==> config.mk <==
export PLATFORM = ihp-sg13g2
export DESIGN_NAME = multicycle_controller
export DESIGN_NICKNAME = d
export VERILOG_FILES = /design/src/rtl/multicycle_controller.sv
export SDC_FILE = /design/constraint.sdc
export NUM_CORES = 1
export LEC_CHECK = 0
export BUFFER_PORTS_ARGS = -buffer_cell sg13g2_buf_2
export CORE_MARGIN = 20
export CORE_UTILIZATION = 49
export DETAILED_ROUTE_END_ITERATION = 16
export GPL_TIMING_DRIVEN = 0
export PLACE_DENSITY_LB_ADDON = 0.2
export SYNTH_ARGS = -nofsm -noshare
export SYNTH_HDL_FRONTEND = slang
export SYNTH_SLANG_ARGS = --single-unit
==> constraint.sdc <==
create_clock -name clk -period 1 [get_ports clk]
set_input_delay 0.05 -clock clk [delete_from_list [all_inputs] [get_ports clk]]
set_output_delay 0.05 -clock clk [all_outputs]
set_load 0.02 [all_outputs]
==> src/rtl/multicycle_controller.sv <==
`default_nettype none
// ============================================================================
// Module   : multicycle_controller
// Purpose  : Multicycle MIPS control FSM with a memory wait-state timeout.
// Revision : 1.0 - initial release
// ============================================================================
module multicycle_controller #(
    parameter int ALUCTRL_W   = 4,
    parameter bit ENABLE_LINK = 1'b1,
    parameter int MAX_WAIT    = 15
) (
    input  logic                 clk,
    input  logic                 reset,
    input  logic [5:0]           op,
    input  logic [5:0]           funct,
    input  logic                 zero,
    input  logic                 mem_ready,
    output logic                 pcen,
    output logic                 irwrite,
    output logic                 regwrite,
    output logic                 memread,
    output logic                 memwrite,
    output logic                 iord,
    output logic                 alusrca,
    output logic [1:0]           alusrcb,
    output logic [1:0]           pcsrc,
    output logic [1:0]           regdst,
    output logic [1:0]           memtoreg,
    output logic                 half,
    output logic                 b,
    output logic                 lbu,
    output logic [ALUCTRL_W-1:0] alucontrol,
    output logic                 illegal,
    output logic                 buserr,
    output logic [3:0]           state
);

    localparam logic [3:0] c_ST_FETCH  = 4'd0;
    localparam logic [3:0] c_ST_DECODE = 4'd1;
    localparam logic [3:0] c_ST_MEMADR = 4'd2;
    localparam logic [3:0] c_ST_MEMRD  = 4'd3;
    localparam logic [3:0] c_ST_MEMWB  = 4'd4;
    localparam logic [3:0] c_ST_MEMWR  = 4'd5;
    localparam logic [3:0] c_ST_EXEC   = 4'd6;
    localparam logic [3:0] c_ST_ALUWB  = 4'd7;
    localparam logic [3:0] c_ST_ADDIEX = 4'd8;
    localparam logic [3:0] c_ST_ADDIWB = 4'd9;
    localparam logic [3:0] c_ST_BRANCH = 4'd10;
    localparam logic [3:0] c_ST_JUMP   = 4'd11;
    localparam logic [3:0] c_ST_JR     = 4'd12;

    localparam logic [5:0] c_OP_RTYPE = 6'b000000;
    localparam logic [5:0] c_OP_LW    = 6'b100011;
    localparam logic [5:0] c_OP_LH    = 6'b100001;
    localparam logic [5:0] c_OP_LB    = 6'b100000;
    localparam logic [5:0] c_OP_LBU   = 6'b100100;
    localparam logic [5:0] c_OP_SW    = 6'b101011;
    localparam logic [5:0] c_OP_SH    = 6'b101001;
    localparam logic [5:0] c_OP_SB    = 6'b101000;
    localparam logic [5:0] c_OP_BEQ   = 6'b000100;
    localparam logic [5:0] c_OP_BNE   = 6'b000101;
    localparam logic [5:0] c_OP_ADDI  = 6'b001000;
    localparam logic [5:0] c_OP_J     = 6'b000010;
    localparam logic [5:0] c_OP_JAL   = 6'b000011;

    localparam logic [5:0] c_FN_ADD = 6'b100000;
    localparam logic [5:0] c_FN_SUB = 6'b100010;
    localparam logic [5:0] c_FN_AND = 6'b100100;
    localparam logic [5:0] c_FN_OR  = 6'b100101;
    localparam logic [5:0] c_FN_SLT = 6'b101010;
    localparam logic [5:0] c_FN_NOR = 6'b100111;
    localparam logic [5:0] c_FN_XOR = 6'b100110;
    localparam logic [5:0] c_FN_JR  = 6'b001000;

    localparam logic [3:0] c_ALU_ADD = 4'b0010;
    localparam logic [3:0] c_ALU_SUB = 4'b0110;
    localparam logic [3:0] c_ALU_AND = 4'b0000;
    localparam logic [3:0] c_ALU_OR  = 4'b0001;
    localparam logic [3:0] c_ALU_SLT = 4'b0111;
    localparam logic [3:0] c_ALU_NOR = 4'b1100;
    localparam logic [3:0] c_ALU_XOR = 4'b0011;

    localparam int                 c_CNT_W      = (MAX_WAIT > 0) ? $clog2(MAX_WAIT + 1) : 1;
    localparam logic [c_CNT_W-1:0] c_WAIT_LIMIT = c_CNT_W'(MAX_WAIT);

    logic [3:0]         r_state;
    logic [3:0]         w_next_state;
    logic [c_CNT_W-1:0] r_wait_cnt;

    logic w_mem_state, w_timeout;
    logic w_is_rtype, w_is_jr, w_is_load, w_is_store, w_is_branch, w_is_addi;
    logic w_is_jal, w_is_jump, w_funct_ok, w_decode_ok;
    logic [3:0] w_funct_alu;

    logic       w_pcen, w_irwrite, w_regwrite, w_memread, w_memwrite, w_iord, w_alusrca;
    logic [1:0] w_alusrcb, w_pcsrc, w_regdst, w_memtoreg;
    logic       w_half, w_b, w_lbu, w_illegal, w_buserr;
    logic [3:0] w_aluc, w_aluc_gated;

    assign w_mem_state = (r_state == c_ST_FETCH) || (r_state == c_ST_MEMRD) ||
                         (r_state == c_ST_MEMWR);
    assign w_timeout   = (MAX_WAIT > 0) && w_mem_state && !mem_ready &&
                         (r_wait_cnt == c_WAIT_LIMIT);

    assign w_is_rtype  = (op == c_OP_RTYPE);
    assign w_is_jr     = w_is_rtype && (funct == c_FN_JR);
    assign w_is_load   = (op == c_OP_LW) || (op == c_OP_LH) || (op == c_OP_LB) ||
                         (op == c_OP_LBU);
    assign w_is_store  = (op == c_OP_SW) || (op == c_OP_SH) || (op == c_OP_SB);
    assign w_is_branch = (op == c_OP_BEQ) || (op == c_OP_BNE);
    assign w_is_addi   = (op == c_OP_ADDI);
    assign w_is_jal    = ENABLE_LINK && (op == c_OP_JAL);
    assign w_is_jump   = (op == c_OP_J) || w_is_jal;
    assign w_decode_ok = w_is_load || w_is_store || w_is_branch || w_is_addi || w_is_jump ||
                         (w_is_rtype && (w_is_jr || w_funct_ok));

    always_comb begin
        w_funct_alu = c_ALU_ADD;
        w_funct_ok  = 1'b1;
        case (funct)
            c_FN_ADD: w_funct_alu = c_ALU_ADD;
            c_FN_SUB: w_funct_alu = c_ALU_SUB;
            c_FN_AND: w_funct_alu = c_ALU_AND;
            c_FN_OR:  w_funct_alu = c_ALU_OR;
            c_FN_SLT: w_funct_alu = c_ALU_SLT;
            c_FN_NOR: w_funct_alu = c_ALU_NOR;
            c_FN_XOR: w_funct_alu = c_ALU_XOR;
            default:  w_funct_ok  = 1'b0;
        endcase
    end

    always_comb begin
        w_next_state = c_ST_FETCH;
        case (r_state)
            c_ST_FETCH:  w_next_state = mem_ready ? c_ST_DECODE : c_ST_FETCH;
            c_ST_DECODE: begin
                if (w_is_load || w_is_store)           w_next_state = c_ST_MEMADR;
                else if (w_is_jr)                      w_next_state = c_ST_JR;
                else if (w_is_rtype && w_funct_ok)     w_next_state = c_ST_EXEC;
                else if (w_is_branch)                  w_next_state = c_ST_BRANCH;
                else if (w_is_addi)                    w_next_state = c_ST_ADDIEX;
                else if (w_is_jump)                    w_next_state = c_ST_JUMP;
                else                                   w_next_state = c_ST_FETCH;
            end
            c_ST_MEMADR: w_next_state = w_is_load ? c_ST_MEMRD : c_ST_MEMWR;
            c_ST_MEMRD:  w_next_state = mem_ready ? c_ST_MEMWB :
                                        (w_timeout ? c_ST_FETCH : c_ST_MEMRD);
            c_ST_MEMWR:  w_next_state = (mem_ready || w_timeout) ? c_ST_FETCH : c_ST_MEMWR;
            c_ST_EXEC:   w_next_state = c_ST_ALUWB;
            c_ST_ADDIEX: w_next_state = c_ST_ADDIWB;
            default:     w_next_state = c_ST_FETCH;
        endcase
    end

    // A timeout in FETCH stays in FETCH, so the counter must be cleared explicitly.
    always_ff @(posedge clk or negedge reset) begin
        if (!reset) begin
            r_state    <= c_ST_FETCH;
            r_wait_cnt <= '0;
        end else begin
            r_state <= w_next_state;
            if ((w_next_state != r_state) || w_timeout)
                r_wait_cnt <= '0;
            else if (w_mem_state && !mem_ready)
                r_wait_cnt <= r_wait_cnt + c_CNT_W'(1);
        end
    end

    always_comb begin
        w_pcen = 1'b0; w_irwrite = 1'b0; w_regwrite = 1'b0; w_memread = 1'b0;
        w_memwrite = 1'b0; w_iord = 1'b0; w_alusrca = 1'b0;
        w_alusrcb = 2'b00; w_pcsrc = 2'b00; w_regdst = 2'b00; w_memtoreg = 2'b00;
        w_half = 1'b0; w_b = 1'b0; w_lbu = 1'b0;
        w_illegal = 1'b0; w_buserr = 1'b0;
        w_aluc = c_ALU_ADD;
        case (r_state)
            c_ST_FETCH: begin
                w_memread = 1'b1; w_alusrcb = 2'b01;
                w_pcen = mem_ready; w_irwrite = mem_ready; w_buserr = w_timeout;
            end
            c_ST_DECODE: begin
                w_alusrcb = 2'b11; w_illegal = !w_decode_ok;
            end
            c_ST_MEMADR: begin w_alusrca = 1'b1; w_alusrcb = 2'b10; end
            c_ST_MEMRD:  begin w_memread = 1'b1; w_iord = 1'b1; w_buserr = w_timeout; end
            c_ST_MEMWB:  begin w_regwrite = 1'b1; w_memtoreg = 2'b01; end
            c_ST_MEMWR: begin
                w_memwrite = !w_timeout; w_iord = 1'b1; w_buserr = w_timeout;
            end
            c_ST_EXEC:   begin w_alusrca = 1'b1; w_aluc = w_funct_alu; end
            c_ST_ALUWB:  begin w_regwrite = 1'b1; w_regdst = 2'b01; end
            c_ST_ADDIEX: begin w_alusrca = 1'b1; w_alusrcb = 2'b10; end
            c_ST_ADDIWB: w_regwrite = 1'b1;
            c_ST_BRANCH: begin
                w_alusrca = 1'b1; w_aluc = c_ALU_SUB; w_pcsrc = 2'b01;
                w_pcen = zero ^ (op == c_OP_BNE);
            end
            c_ST_JUMP: begin
                w_pcsrc = 2'b10; w_pcen = 1'b1;
                if (w_is_jal) begin
                    w_regwrite = 1'b1; w_regdst = 2'b10; w_memtoreg = 2'b10;
                end
            end
            c_ST_JR:     begin w_pcsrc = 2'b11; w_pcen = 1'b1; end
            default:     ;
        endcase
        if ((r_state == c_ST_MEMRD) || (r_state == c_ST_MEMWB) || (r_state == c_ST_MEMWR)) begin
            w_half = (op == c_OP_LH) || (op == c_OP_SH);
            w_b    = (op == c_OP_LB) || (op == c_OP_SB) || (op == c_OP_LBU);
            w_lbu  = (op == c_OP_LBU);
        end
    end

    // Outputs are gated by reset so strobes drop the instant reset asserts.
    assign pcen     = reset & w_pcen;
    assign irwrite  = reset & w_irwrite;
    assign regwrite = reset & w_regwrite;
    assign memread  = reset & w_memread;
    assign memwrite = reset & w_memwrite;
    assign iord     = reset & w_iord;
    assign alusrca  = reset & w_alusrca;
    assign alusrcb  = reset ? w_alusrcb  : 2'b00;
    assign pcsrc    = reset ? w_pcsrc    : 2'b00;
    assign regdst   = reset ? w_regdst   : 2'b00;
    assign memtoreg = reset ? w_memtoreg : 2'b00;
    assign half     = reset & w_half;
    assign b        = reset & w_b;
    assign lbu      = reset & w_lbu;
    assign illegal  = reset & w_illegal;
    assign buserr   = reset & w_buserr;
    assign state    = reset ? r_state : 4'd0;

    assign w_aluc_gated = reset ? w_aluc : 4'b0000;

    generate
        if (ALUCTRL_W > 4) begin : g_aluc_pad
            assign alucontrol = {{(ALUCTRL_W-4){1'b0}}, w_aluc_gated};
        end else begin : g_aluc_exact
            assign alucontrol = w_aluc_gated;
        end
    endgenerate

endmodule
`default_nettype wire

==> ihp-sg13g2_excerpts/config.mk <==
# Excerpt of ihp-sg13g2/config.mk
# The design's config.mk overrides what is set with ?=.
export DONT_USE_CELLS += \
sg13g2_lgcp_1 \
sg13g2_sighold \
sg13g2_slgcp_1 \
sg13g2_dfrbp_2
export MIN_ROUTING_LAYER    ?= Metal2
export MAX_ROUTING_LAYER    ?= Metal5
==> ihp-sg13g2_excerpts/tech.lef <==
# Excerpt of ihp-sg13g2/lef/sg13g2_tech.lef
LAYER Metal2
  TYPE ROUTING ;
  DIRECTION VERTICAL ;
  PITCH 0.48 ;
  WIDTH 0.20 ;
END Metal2
LAYER Metal3
  TYPE ROUTING ;
  DIRECTION HORIZONTAL ;
  PITCH 0.42 ;
  WIDTH 0.20 ;
END Metal3
LAYER Metal4
  TYPE ROUTING ;
  DIRECTION VERTICAL ;
  PITCH 0.48 ;
  WIDTH 0.20 ;
END Metal4
LAYER Metal5
  TYPE ROUTING ;
  DIRECTION HORIZONTAL ;
  PITCH 0.42 ;
  WIDTH 0.20 ;
END Metal5
# Excerpt of ihp-sg13g2/lef/sg13g2_stdcell.lef
SITE CoreSite
  CLASS CORE ;
  SIZE 0.48 BY 3.78 ;
END CoreSite
==> ihp-sg13g2_excerpts/setRC.tcl <==
# Excerpt of ihp-sg13g2/setRC.tcl
# kohm/um and pF/um, for estimates until the routed wires are extracted.
set_layer_rc -layer Metal2 -resistance 2.53519E-03 -capacitance 1.69121E-04
set_layer_rc -layer Metal3 -resistance 1.54329E-03 -capacitance 1.82832E-04
set_layer_rc -layer Metal4 -resistance 6.31424E-04 -capacitance 1.66454E-04
set_layer_rc -layer Metal5 -resistance 6.84051E-04 -capacitance 8.57431E-05
set_wire_rc -signal -resistance 2.07259E-03 -capacitance 1.73072E-04
set_wire_rc -clock -resistance 2.48603E-03 -capacitance 1.44812E-04
==> ihp-sg13g2_excerpts/cells.lib <==
/* An excerpt, not the whole library; the values are those that the flow read. Cells: for some kinds
   of gate, the type with the most instances after synthesis of the first run. It also covers part
   of the worst setup path after synthesis of the first run. Some of that path's arcs have their
   delay table, with only the index points near the path's slews and loads. Other cells, attributes
   and tables are omitted. */
/* ihp-sg13g2/lib/sg13g2_stdcell_typ_1p20V_25C.lib */
library (sg13g2_stdcell_typ_1p20V_25C) {
  delay_model : table_lookup;
  capacitive_load_unit (1,pf);
  leakage_power_unit : "1pW";
  time_unit : "1ns";
  voltage_unit : "1V";
  nom_temperature : 25;
  nom_voltage : 1.2;
  operating_conditions (sg13g2_stdcell_typ_1p20V_25C) {
    process : 1;
    temperature : 25;
    voltage : 1.2;
  }
  lu_table_template (TIMING_DELAY_7x7ds1) {
    variable_1 : input_net_transition;
    variable_2 : total_output_net_capacitance;
  }
  cell (sg13g2_buf_1) {
    area : 7.2576;
    pin (X) {
      direction : "output";
      function : "A";
      timing () {
        related_pin : "A";
        timing_sense : positive_unate;
        timing_type : combinational;
        cell_rise (TIMING_DELAY_7x7ds1) {
          index_1 ("0.0186, 0.0966");
          index_2 ("0.0234, 0.039, 0.0648");
          values ( \
            "0.115315, 0.158891, 0.230819", \
            "0.149228, 0.192875, 0.26469" \
          );
        }
      }
    }
    pin (A) {
      direction : "input";
      capacitance : 0.00226339;
    }
  }
  cell (sg13g2_dfrbpq_1) {
    area : 48.9888;
    pin (Q) {
      direction : "output";
      function : "IQ";
      timing () {
        related_pin : "CLK";
        timing_sense : non_unate;
        timing_type : rising_edge;
        cell_rise (TIMING_DELAY_7x7ds1) {
          index_1 ("0.0186, 0.0966, 0.174");
          index_2 ("0.001, 0.0234");
          values ( \
            "0.156312, 0.221556", \
            "0.193883, 0.259702", \
            "0.219552, 0.28525" \
          );
        }
      }
    }
    pin (CLK) {
      direction : "input";
      capacitance : 0.00276968;
    }
    pin (D) {
      direction : "input";
      capacitance : 0.00141962;
    }
    pin (RESET_B) {
      direction : "input";
      capacitance : 0.00508666;
    }
    ff (IQ,IQN) {
      clear : "RESET_B'";
      clocked_on : "CLK";
      next_state : "D";
    }
  }
  cell (sg13g2_inv_1) {
    area : 5.4432;
    cell_leakage_power : 63.0032;
    pin (Y) {
      direction : "output";
      function : "!(A)";
    }
    pin (A) {
      direction : "input";
      capacitance : 0.00286745;
    }
  }
  cell (sg13g2_nand2_1) {
    area : 7.2576;
    cell_leakage_power : 81.2456;
    pin (Y) {
      direction : "output";
      function : "!(A*B)";
    }
    pin (A) {
      direction : "input";
      capacitance : 0.00288593;
    }
    pin (B) {
      direction : "input";
      capacitance : 0.00297812;
    }
  }
  cell (sg13g2_nand2b_1) {
    area : 9.072;
    pin (Y) {
      direction : "output";
      function : "!(!A_N*B)";
      timing () {
        related_pin : "A_N";
        timing_sense : positive_unate;
        timing_type : combinational;
        cell_fall (TIMING_DELAY_7x7ds1) {
          index_1 ("0.0966, 0.174");
          index_2 ("0.001, 0.0234");
          values ( \
            "0.0948581, 0.191487", \
            "0.11484, 0.211766" \
          );
        }
      }
    }
    pin (A_N) {
      direction : "input";
      capacitance : 0.00224218;
    }
    pin (B) {
      direction : "input";
      capacitance : 0.00302537;
    }
  }
  cell (sg13g2_nor2_1) {
    area : 7.2576;
    cell_leakage_power : 82.9235;
    pin (Y) {
      direction : "output";
      function : "!(A+B)";
    }
    pin (A) {
      direction : "input";
      capacitance : 0.00304068;
    }
    pin (B) {
      direction : "input";
      capacitance : 0.00291906;
    }
  }
  cell (sg13g2_nor3_1) {
    area : 9.072;
    pin (Y) {
      direction : "output";
      function : "!(A+B+C)";
      timing () {
        related_pin : "C";
        timing_sense : negative_unate;
        timing_type : combinational;
        cell_rise (TIMING_DELAY_7x7ds1) {
          index_1 ("0.0186, 0.0966, 0.174");
          index_2 ("0.001, 0.0234");
          values ( \
            "0.05497, 0.255903", \
            "0.079928, 0.28532", \
            "0.0963977, 0.315647" \
          );
        }
      }
    }
    pin (A) {
      direction : "input";
      capacitance : 0.00301098;
    }
    pin (B) {
      direction : "input";
      capacitance : 0.00302226;
    }
    pin (C) {
      direction : "input";
      capacitance : 0.00289876;
    }
  }
  cell (sg13g2_o21ai_1) {
    area : 9.072;
    cell_leakage_power : 126.64;
    pin (Y) {
      direction : "output";
      function : "!((A1+A2)*B1)";
      timing () {
        related_pin : "A2";
        timing_sense : negative_unate;
        timing_type : combinational;
        cell_rise (TIMING_DELAY_7x7ds1) {
          index_1 ("0.0186, 0.0966, 0.174");
          index_2 ("0.001, 0.0234, 0.039");
          values ( \
            "0.0584838, 0.216364, 0.323736", \
            "0.0878974, 0.251992, 0.359716", \
            "0.108542, 0.286795, 0.394957" \
          );
        }
      }
    }
    pin (A1) {
      direction : "input";
      capacitance : 0.00337155;
    }
    pin (A2) {
      direction : "input";
      capacitance : 0.0033406;
    }
    pin (B1) {
      direction : "input";
      capacitance : 0.00320963;
    }
  }
}
# [Use of the excerpt's cells after synthesis of the first run]
[synth_cell_usage] cell_type="nor2_1" count=29 area_um2=210.5
[synth_cell_usage] cell_type="nand2_1" count=16 area_um2=116.1
[synth_cell_usage] cell_type="o21ai_1" count=15 area_um2=136.1
[synth_cell_usage] cell_type="inv_1" count=13 area_um2=70.8
[synth_cell_usage] cell_type="dfrbpq_1" count=8 area_um2=391.9
[synth_cell_usage] cell_type="nor3_1" count=8 area_um2=72.6
[synth_cell_usage] cell_type="nand2b_1" count=7 area_um2=63.5
[synth_cell_usage] cell_type="buf_1" count=4 area_um2=29.0
[synth_cell_usage] cell_type="types not in the excerpt (27)" count=94 area_um2=1084.9
[synth_cell_usage] cell_type="all cells" count=194 area_um2=2175.3

# [Worst setup path after synthesis of the first run, arc by arc]
# Ideal clock, no wire load.
[synth_path_start] path_kind="reg-to-output" launch_clk_at_ns=0.0000
[synth_path_arcs] cell_type="dfrbpq_1" pins="CLK to Q" edge_in_out="rise to rise" input_transition_ns=0.0000 fanout=6 output_load_pF=0.0214 cell_delay_ns=0.2068
[synth_path_arcs] cell_type="buf_1" pins="A to X" edge_in_out="rise to rise" input_transition_ns=0.0956 fanout=10 output_load_pF=0.0274 cell_delay_ns=0.1602
[synth_path_arcs] cell_type="nand2_1" pins="B to Y" edge_in_out="rise to fall" input_transition_ns=0.1203 fanout=3 output_load_pF=0.0088 cell_delay_ns=0.1028
[synth_path_arcs] cell_type="o21ai_1" pins="A2 to Y" edge_in_out="fall to rise" input_transition_ns=0.0816 fanout=1 output_load_pF=0.0031 cell_delay_ns=0.0977
[synth_path_arcs] cell_type="nand4_1" pins="D to Y" edge_in_out="rise to fall" input_transition_ns=0.0764 fanout=2 output_load_pF=0.0050 cell_delay_ns=0.1346
[synth_path_arcs] cell_type="nand2b_1" pins="A_N to Y" edge_in_out="fall to fall" input_transition_ns=0.1010 fanout=2 output_load_pF=0.0056 cell_delay_ns=0.1160
[synth_path_arcs] cell_type="nor3_1" pins="C to Y" edge_in_out="fall to rise" input_transition_ns=0.0501 fanout=1 output_load_pF=0.0200 cell_delay_ns=0.2370
[synth_capture] t_arrival_ns=1.0549 t_required_ns=0.9500 setup_slack_ns=-0.1049

==> flow_metrics.py, run 1 <==
metrics = {
    "outcome": {
        "outcome": "did not finish",
        "lastStage": "global routing",
        "tool.error": "[ERROR DPL-0038] Utilization greater than 100%, impossible to legalize",
    },
    "logic_synthesis": {
        "syn_inst": 194,
        "netlist_area_um2": 2180,
        "ys_top_cells_by_area": "dfrbpq_1 (18%), nor2_1 (9.7%), nor4_1 (6.5%)",
        "synthTopCellsByCount": "nor2_1 (29), nand2_1 (16), o21ai_1 (15)",
        "yosysTopAreaCell": "dfrbpq_1",
        "ys_ff_latch": 8,
        "ys_warn_count": 1,
        "synth_fp_nets": 210,
        "synth_top_flop_cell": "dfrbpq_1",
        "yosysMostFrequentCell": "nor2_1",
        "synth.avg_cell_area_um2": 11.2,
        "seq_area_frac_synth": 0.180,
        "synthDistinctLibCells": 35,
        "synth_top_area_share": 0.180,
    },
    "clock_tree": {
        "clock-root-buffer": "buf_2",
        "cts_max_level": 1,
        "cts_hold_buf": 0,
        "cts_num_sinks": 8,
        "cts_buffer_depth": 2,
        "numCtsBuffers": 3,
    },
    "placed_design": {
        "place.gp.congestion": 0.568,
        "post-place-cells": 244,
        "pre_cts_ws_ns": -0.314,
        "dpl.hpwl_um": 5230,
        "io_buffers": 40,
    },
    "floorplanning": {
        "die_h_um": 107,
        "pin_count": 44,
        "die_w_um": 107,
        "row_count": 16,
        "initial_utilization": 0.543,
    },
    "sta": {
        "worst_endpoint_kind": "register input",
        "grt_worst_setup_endpoint": "r_wait_cnt[2]$_DFF_PN0_/D",
    },
    "grt": {
        "grt_max_degree": 9,
    },
}
## per-stage QoR
step	area (µm²)	utilization	hold slack, ns
4_1_cts	3550	0.885	0.166
3_5_place_dp	2660	0.663	0.287
3_3_place_gp	2590	0.645	0.280
2_1_floorplan	2220	-	0.147
## logic make-up after synthesis
family | after synthesis | synth area share
simple gates | 116 | 0.490
flops | 8 | 0.180
buf+inv | 25 | 0.107
compound gates | 39 | 0.183
xor+xnor | 6 | 0.0400
## what timing repair did
| item | CTS |
|---|---|
| gates resized for setup | 70 |
| pin swaps | 29 |
| setup buffers | 46 |
| endpoints found under the setup margin | 28 |
==> inputs of run 2 (changes only) <==
- CORE_AREA: not set -> 20 20 111 114
- CORE_MARGIN: 20 -> not set
- CORE_UTILIZATION: 49 -> not set
- DIE_AREA: not set -> 0 0 131 134
- PLACE_DENSITY_LB_ADDON: 0.2 -> 0.15
- clock period: 1 -> 1.3 ns (I/O delays scaled with it)
==> run 2 against run 1 <==
The run now ends clean. Synthesized cell count is the same. Area after synthesis is the same.
==> flow_metrics.py, run 2 <==
metrics = {
    "sta": {
        "setup_tns_ns": 0,
        "max_freq_mhz": 778,
        "rsz0062_at_grt": "true",
        "setup_violations": 0,
        "finalHoldViolCount": 0,
        "tightest_slew_ns": 0.254,
        "fin_skew_ns": 0.00312,
        "drv_fanout": 0,
        "whs_ns": 0.160,
        "finalCritPeriodShare": 0.989,
        "slew-limit-headroom": 0.899,
        "fin_crit_ns": 1.29,
        "maxSlewViolCount": 0,
    },
    "critical_path": {
        "crit_chain": "buf_8 > buf_16 > buf_16 > nand2b_1 > o21ai_1 > nand4_1 > nand2b_2 > nor3_2 > buf_2",
        "required_ns": 1.24,
        "slowest_delay_ns": 0.19,
        "r2r_setup_slack_ns": 0.02,
        "crit_top_cell": "buf_16",
        "cp_num_cells": 9,
        "crit_arrival_ns": 1.22,
        "reg2reg_depth": 11,
        "path_buf_inv": 4,
        "cp_max_fo": 7,
        "slowest_stage": "dfrbpq_1",
        "cpLargestDelayFamily": "simple AND/OR/NAND/NOR gates",
        "cp-end-kind": "primary output",
        "crit_path_start_kind": "register",
        "worstSetupPathType": "register to primary output",
    },
    "clock_tree": {
        "tritoncts": "built",
        "cts_num_sinks": 8,
        "clk_latency_ns": 0.16,
        "cts_hold_buf": 0,
        "clock-root-buffer": "buf_4",
        "clk_pin_slew_ns": 0.04,
        "numCtsBuffers": 3,
        "cts_max_level": 1,
        "cts_buffer_depth": 2,
    },
    "logic_synthesis": {
        "ys_warn_count": 1,
        "synth_fp_nets": 210,
        "synthTopCellsByCount": "nor2_1 (29), nand2_1 (16), o21ai_1 (15)",
        "synth.avg_cell_area_um2": 11.2,
        "synthDistinctLibCells": 35,
        "synth_top_area_share": 0.180,
        "ys_top_cells_by_area": "dfrbpq_1 (18%), nor2_1 (9.7%), nor4_1 (6.5%)",
        "yosysTopAreaCell": "dfrbpq_1",
        "syn_inst": 194,
        "netlist_area_um2": 2180,
        "synth_top_flop_cell": "dfrbpq_1",
        "seq_area_frac_synth": 0.180,
        "yosysMostFrequentCell": "nor2_1",
        "ys_ff_latch": 8,
    },
    "route": {
        "drt_pass1_iterations": 4,
        "wl_per_cell_um": 25.0,
        "routed_wl_um": 6990,
        "ant_nets": 0,
        "drt-initial-drc-count": 66,
        "drc": 0,
        "num_vias": 1635,
        "viasPerCell": 5.84,
    },
    "grt": {
        "grt_pass1_vias": 1588,
        "grt_pass1_wl_um": 10100,
        "grt_antenna_before_repair": 0,
        "grt_use_total": 0.0499,
        "grt_max_degree": 9,
        "grt_remaining_overflow": 0,
    },
    "placed_design": {
        "dpl_cell_area_um2": 2610,
        "dpl.hpwl_um": 5390,
        "io_buffers": 40,
        "place.gp.congestion": 0.513,
    },
    "floorplanning": {
        "core-area_um2": 8230,
        "pin_count": 44,
        "initial_utilization": 0.264,
        "taps": 0,
        "die_w_um": 131,
        "row_count": 24,
        "die_area_um2": 17600,
        "die_h_um": 134,
    },
    "power_and_ir_drop": {
        "p_leak_nw": 324,
        "power_density_nw_per_um2": 549,
        "power_mw": 1.77,
        "irDropWorstVdd_mv": 2.73,
    },
    "cells_and_area": {
        "layout_common_cells": "buf_2 (45), buf_1 (35), nor2_1 (28)",
        "final_core_util": 0.391,
        "final_area_um2": 3220,
        "n_antenna_cell": 0,
        "drive_above_1_share": 0.332,
        "largest_registers": "r_state (4), r_wait_cnt (4)",
        "final_nets": 298,
        "syn_to_final_growth_pct": 48.0,
        "layout_commonest_cell": "buf_2",
    },
    "min_path": {
        "worstHoldPathCells": 4,
        "min_path_type": "primary input to register",
    },
    "outcome": {
        "outcome": "completed",
    },
    "run": {
        "cap_violations": 0,
    },
}
[run 2: path summary, 6_finish.rpt]
check                                   startpoint                 endpoint
setup reg to reg              r_state[2]$_DFF_PN0_  r_wait_cnt[3]$_DFF_PN0_
hold reg to reg            r_wait_cnt[0]$_DFF_PN0_  r_wait_cnt[0]$_DFF_PN0_
setup / recovery              r_state[2]$_DFF_PN0_                      lbu
max in group asynchronous                    reset     r_state[0]$_DFF_PN0_
min in group asynchronous                    reset  r_wait_cnt[0]$_DFF_PN0_
hold / removal                               op[4]     r_state[1]$_DFF_PN0_
[run 2: layout make-up]
| cell class | count | area [µm²] |
|---|---|---|
| plain buffers | 10 | 218 |
| clock buffers | 3 | 43.5 |
| fillers | 583 | 5010 |
| inverters | 15 | 87.1 |
| multi-input cells | 161 | 1670 |
| flip-flops and latches | 8 | 397 |
| repair buffers | 83 | 798 |
[run 2: per-layer routing]
metal,wire [µm],vias up,global-route usage
Metal2,3710,739,0.126
Metal5,0,-,0
Metal3,3130,36,0.0801
Metal4,154,0,0
Metal1,-,860,-
[run 2: where the power goes]
part           switching [mW]  internal, mW  total [mW]
Clock                  0.0547        0.0843       0.139
Combinational           0.616         0.549        1.17
Sequential             0.0383         0.425       0.463
[run 2: repair_timing]
| action | in CTS | in global routing |
|---|---|---|
| setup buffers | 5 | 29 |
| resized for setup | 19 | 28 |
| hold endpoints to repair | 0 | 0 |
| setup endpoints to repair | 16 | 13 |
| pin swaps | 3 | 16 |
[run 2: logic make-up (layout without fill, tap and decap cells)]
kind of cell / Yosys count / in the layout / share of synthesized area
simple gates: 116 / 116 / 0.490
compound gates: 39 / 39 / 0.183
buf+inv: 25 / 111 / 0.107
flops: 8 / 8 / 0.180
xor+xnor: 6 / 6 / 0.0400
[run 2: stage by stage]
stage / setup WS, ns / cells
detailed placement: -0.0477 / 244
global route: -0.0682 / 280
floorplan: 0.180 / 194
global placement: -0.0676 / 234
CTS: -0.0232 / 252
finish: 0.0140 / 280
[run 2: worst min-delay path: cells and delay by family]
family / cells / cell delay [ns]
AOI/OAI and AO/OA: 2 / 0.11
buffers and inverters: 1 / 0.07
and+or+nand+nor: 1 / 0.05
Power figures use the tool's default switching activity.
==> inputs of run 3 (changes only) <==
==> constraint.sdc (replaced) <==
create_clock -name clk -period 1.55 [get_ports clk]
set_input_delay 0.2325 -clock clk [delete_from_list [all_inputs] [get_ports clk]]
set_output_delay 0.2325 -clock clk [all_outputs]
set_load 0.02 [all_outputs]
==> run 3 against run 2 <==
Routed wire length down 7.1%. Highest routed layer unchanged. Combinational power down 36%. Clock skew down 0.0012 ns. Largest cell class unchanged. Sequential cell count unchanged. Global-route usage down 0.087 points. Sequential power down 17%. Final area down 13%. Critical path type unchanged.
==> flow_metrics.py, run 3 (synthesis results as in run 2) <==
metrics = {
    "outcome": {
        "outcome": "completed",
    },
    "grt": {
        "grt_antenna_before_repair": 0,
        "grt_use_total": 0.0490,
        "grt_pass1_vias": 1547,
        "grt_pass1_wl_um": 9880,
        "grt_remaining_overflow": 0,
        "grt_max_degree": 9,
    },
    "cells_and_area": {
        "final_nets": 267,
        "n_fill_cell": 610,
        "syn_to_final_growth_pct": 28.1,
        "drive_above_1_share": 0.309,
        "final_area_um2": 2790,
        "layout_common_cells": "buf_2 (43), nor2_1 (27), o21ai_1 (15)",
        "layout_commonest_cell": "buf_2",
        "largest_registers": "r_state (4), r_wait_cnt (4)",
        "n_antenna_cell": 0,
        "ff_latch_area_um2": 396,
        "multi_input_area_um2": 1600,
    },
    "critical_path": {
        "reg2reg_depth": 6,
        "r2r-start": "r_wait_cnt[0]$_DFF_PN0_",
        "crit_path_start_kind": "register",
        "rr_endpoint": "r_wait_cnt[3]$_DFF_PN0_",
        "cp-end-kind": "primary output",
        "required_ns": 1.32,
        "worstSetupPathType": "register to primary output",
        "worstSetupStartpoint": "r_state[1]$_DFF_PN0_",
        "crit_arrival_ns": 1.24,
        "cp_max_fo": 8,
        "r2r_setup_slack_ns": 0.23,
    },
    "min_path": {
        "holdCritStartpoint": "op[4]",
        "whs_endpoint": "r_state[1]$_DFF_PN0_",
        "min_path_type": "primary input to register",
        "worstHoldPathCells": 4,
    },
    "sta": {
        "finalHoldViolCount": 0,
        "fin_crit_ns": 1.47,
        "slew-limit-headroom": 0.879,
        "tightest_slew_ns": 0.304,
        "fin_skew_ns": 0.00196,
        "setup_tns_ns": 0,
        "setup_violations": 0,
        "finalCritPeriodShare": 0.948,
        "max_freq_mhz": 681,
        "maxSlewViolCount": 0,
        "drv_fanout": 0,
        "rsz0062_at_grt": "true",
    },
    "route": {
        "viasPerCell": 6.05,
        "drc": 0,
        "ant_nets": 0,
        "routed_wl_um": 6490,
        "num_vias": 1507,
        "drt-initial-drc-count": 80,
        "wl_per_cell_um": 26.1,
        "drt_pass1_iterations": 4,
    },
    "placed_design": {
        "io_buffers": 40,
        "dpl.hpwl_um": 5390,
        "place.gp.congestion": 0.513,
        "dpl_cell_area_um2": 2610,
    },
    "floorplanning": {
        "die_area_um2": 17600,
        "pin_count": 44,
        "initial_utilization": 0.264,
        "taps": 0,
        "die_h_um": 134,
        "core-area_um2": 8230,
        "row_count": 24,
        "die_w_um": 131,
    },
    "power_and_ir_drop": {
        "irDropWorstVdd_mv": 12.7,
        "power_density_nw_per_um2": 448,
        "p_leak_nw": 343,
    },
    "clock_tree": {
        "numCtsBuffers": 3,
        "cts_num_sinks": 8,
        "cts_buffer_depth": 2,
        "clock-root-buffer": "buf_4",
        "cts_max_level": 1,
        "tritoncts": "built",
        "cts_hold_buf": 0,
        "clk_pin_slew_ns": 0.04,
        "clk_latency_ns": 0.16,
    },
    "run": {
        "cap_violations": 0,
    },
}
==> run 3: cell types whose count changed in the layout (fill, tap and decap cells not counted), sizes merged <==
| cell | delta |
|---|---|
| buf | -31 |
==> run 3: cell type report <==
class | count | share of cell area
Multi-Input combinational cell | 161 | 0.573
Buffer | 10 | 0.0592
Inverter | 15 | 0.0312
Clock buffer | 3 | 0.0156
Timing Repair Buffer | 52 | 0.179
Sequential cell | 8 | 0.142
==> run 3: worst max-delay path by stage <==
stage / endpoint / slack (ns) / cells after the start
after floorplan: lbu / 0.26 / 6
after global placement: lbu / 0.04 / 7
after detailed placement: lbu / -0.03 / 8
after CTS: alucontrol[2] / 0.001 / 7
after global routing: lbu / -0.02 / 8
final: lbu / 0.08 / 8
==> run 3: report_power, final <==
part | switching [mW] | internal (mW)
clock network | 0.0457 | 0.0707
logic | 0.438 | 0.308
registers | 0.0310 | 0.354
==> run 3: through the flow <==
step	hold WS (ns)	std cells	setup WS, ns	power, mW	util
after floorplan	0.293	194	0.263	0.827	-
after global placement	0.328	234	0.0364	1.04	0.308
after detailed placement	0.329	244	-0.0283	1.05	0.317
after CTS	0.331	248	0.00102	1.20	0.329
after global routing	0.352	249	-0.0151	1.34	0.339
final	0.328	249	0.0811	1.25	0.339
==> run 3: worst max-delay path, stage by stage (launching register included) <==
cell	delay, ns
dfrbpq_2	0.19
buf_2	0.08
buf_4	0.11
nand2_2	0.07
o21ai_1	0.12
nand4_1	0.16
nand2b_1	0.13
nor3_1	0.09
buf_2	0.12
==> run 3: metal layers <==
layer	vias up	GRT usage	wire, µm
Metal5	-	0	0
Metal4	0	0	37
Metal3	14	0.0787	3000
Metal2	695	0.124	3450
Metal1	798	-	-
==> run 3: what timing repair did <==
action	in CTS	in global routing
pin swaps	1	2
setup buffers	1	1
endpoints found under the setup margin	8	10
resized for setup	11	14
==> inputs of run 4 (changes only) <==
- ABC_AREA: not set -> 1
- SKIP_CTS_REPAIR_TIMING: not set -> 1
==> run 4 against run 3 <==
Final area fell by 15%. Die area did not move. Sequential cell count did not move. Critical path depth is 4 higher. Clock skew is essentially flat. Largest power group unchanged. Largest cell class unchanged. Combinational power down 33%.
==> flow_metrics.py, run 4 <==
metrics = {
    "sta": {
        "finalHoldViolCount": 0,
        "setup_violations": 0,
        "rsz0062_at_grt": "false",
        "tightest_slew_ns": 0.181,
        "fin_ws_ns": 0.143,
        "max_freq_mhz": 711,
        "fin_skew_ns": 0.00181,
        "maxSlewViolCount": 0,
        "drv_fanout": 0,
        "slew-limit-headroom": 0.928,
        "whs_ns": 0.250,
        "finalCritPeriodShare": 0.908,
        "fin_crit_ns": 1.41,
    },
    "power_and_ir_drop": {
        "p_leak_nw": 370,
        "pwr-share-comb": 0.489,
        "power_frac_seq": 0.397,
        "intPower_mw": 0.629,
        "power_switching_mw": 0.393,
        "switching_share": 0.385,
        "power_density_nw_per_um2": 430,
        "p_clk_frac": 0.114,
        "irDropWorstVdd_mv": 3.34,
    },
    "critical_path": {
        "crit_chain": "buf_2 > buf_8 > buf_2 > buf_4 > nand2_2 > nor2_2 > inv_1 > nor2b_2 > nor2_2 > nand3b_1 > a21oi_1 > buf_2",
        "slowest_delay_ns": 0.11,
        "crit_top_cell": "buf_2",
        "required_ns": 1.32,
        "worstSetupPathType": "primary input to primary output",
        "slowest_stage": "buf_4",
        "cp_num_cells": 12,
        "cp-end-kind": "primary output",
        "crit_path_start_kind": "primary input",
        "path_buf_inv": 6,
        "reg2reg_depth": 10,
        "crit_arrival_ns": 1.17,
        "cpLargestDelayFamily": "buffers and inverters",
        "cp_max_fo": 8,
    },
    "route": {
        "drc": 0,
        "drt_pass1_iterations": 4,
        "ant_nets": 0,
        "drt-initial-drc-count": 33,
        "wl_per_cell_um": 20.8,
        "routed_wl_um": 4960,
        "num_vias": 1223,
        "viasPerCell": 5.12,
    },
    "logic_synthesis": {
        "yosysMostFrequentCell": "nor2_1",
        "ys_ff_latch": 8,
        "ys_warn_count": 1,
        "synth_top_area_share": 0.212,
        "yosysTopAreaCell": "dfrbpq_1",
        "syn_inst": 188,
        "synth.avg_cell_area_um2": 9.84,
        "seq_area_frac_synth": 0.212,
        "synth_top_flop_cell": "dfrbpq_1",
        "synthDistinctLibCells": 23,
        "netlist_area_um2": 1850,
        "ys_top_cells_by_area": "dfrbpq_1 (21%), nor2_1 (15%), nand2_1 (14%)",
        "synthTopCellsByCount": "nor2_1 (37), nand2_1 (35), inv_1 (31)",
        "synth_fp_nets": 204,
    },
    "clock_tree": {
        "cts_num_sinks": 8,
        "clk_pin_slew_ns": 0.03,
        "numCtsBuffers": 3,
        "tritoncts": "built",
        "cts_max_level": 1,
        "clock-root-buffer": "buf_4",
        "clk_latency_ns": 0.16,
        "cts_buffer_depth": 2,
    },
    "cells_and_area": {
        "final_area_um2": 2380,
        "syn_to_final_growth_pct": 28.4,
        "final_core_util": 0.289,
        "n_antenna_cell": 0,
        "layout_common_cells": "buf_2 (44), nand2_1 (34), nor2_1 (32)",
        "final_nets": 257,
        "n_fill_cell": 607,
        "largest_registers": "r_state (4), r_wait_cnt (4)",
        "fin_cells": 239,
        "layout_commonest_cell": "buf_2",
        "drive_above_1_share": 0.322,
    },
    "floorplanning": {
        "pin_count": 44,
        "initial_utilization": 0.225,
        "die_h_um": 134,
        "taps": 0,
        "core-area_um2": 8230,
        "die_area_um2": 17600,
        "row_count": 24,
        "die_w_um": 131,
    },
    "outcome": {
        "outcome": "completed",
    },
    "run": {
        "cap_violations": 0,
    },
    "placed_design": {
        "post-place-cells": 233,
        "dpl_cell_area_um2": 2260,
        "pre_cts_ws_ns": -0.228,
        "place.gp.congestion": 0.528,
        "dpl.hpwl_um": 4320,
        "io_buffers": 43,
    },
    "grt": {
        "grt_max_degree": 9,
        "grt_antenna_before_repair": 0,
        "grt_remaining_overflow": 0,
        "grt_pass1_vias": 1329,
        "grt_use_total": 0.0394,
        "grt_pass1_wl_um": 7880,
    },
    "min_path": {
        "min_path_type": "primary input to asynchronous set/reset pin",
    },
}
run 4: layout make-up:
class | count | area (µm²) | share of cell area
multi-input cells | 146 | 1290 | 0.544
repair buffers | 48 | 450 | 0.189
flip-flops and latches | 8 | 399 | 0.168
inverters | 32 | 176 | 0.0740
clock buffers | 3 | 43.5 | 0.0183
plain buffers | 2 | 16.3 | 0.00687
run 4: metal layers:
metal | wire, µm | share of wire | vias to the layer above | GRT usage
Metal5 | 0 | 0 | - | 0
Metal4 | 7 | 0.0014 | 0 | 0
Metal3 | 2350 | 0.47 | 2 | 0.0669
Metal2 | 2600 | 0.52 | 526 | 0.0945
Metal1 | - | - | 695 | -
run 4: cell families (layout without fill, tap and decap cells):
kind of cell	count (synthesis)	after routing	share of synthesized area
compound gates	9	9	0.0500
buf+inv	34	85	0.104
xor+xnor	4	4	0.0314
simple gates	133	133	0.603
flops	8	8	0.212
run 4: path summary, 6_finish.rpt:
kind	start	endpoint	slack, ns
max in group asynchronous	reset	r_wait_cnt[1]$_DFF_PN0_	1.19
max	reset	b	0.14
min reg2reg	r_wait_cnt[0]$_DFF_PN0_	r_wait_cnt[0]$_DFF_PN0_	0.28
min in group clk	r_wait_cnt[0]$_DFF_PN0_	r_wait_cnt[0]$_DFF_PN0_	0.28
max reg2reg	r_state[0]$_DFF_PN0_	r_wait_cnt[1]$_DFF_PN0_	0.28
min	reset	r_wait_cnt[3]$_DFF_PN0_	0.25
run 4: power groups by stage:
stage                     Clock, mW  Sequential, mW  Combinational, mW
final                         0.116           0.406              0.501
after global routing          0.128           0.413              0.565
after global placement            0           0.405              0.481
after floorplan                   0           0.393              0.329
after CTS                     0.119           0.402              0.478
after detailed placement          0           0.406              0.474
run 4: stage by stage:
step           TNS [ns]  power [mW]
2_1_floorplan         0       0.722
3_3_place_gp          0       0.886
3_5_place_dp      -1.28       0.880
4_1_cts           -1.38       0.999
5_1_grt               0        1.11
6_report              0        1.02
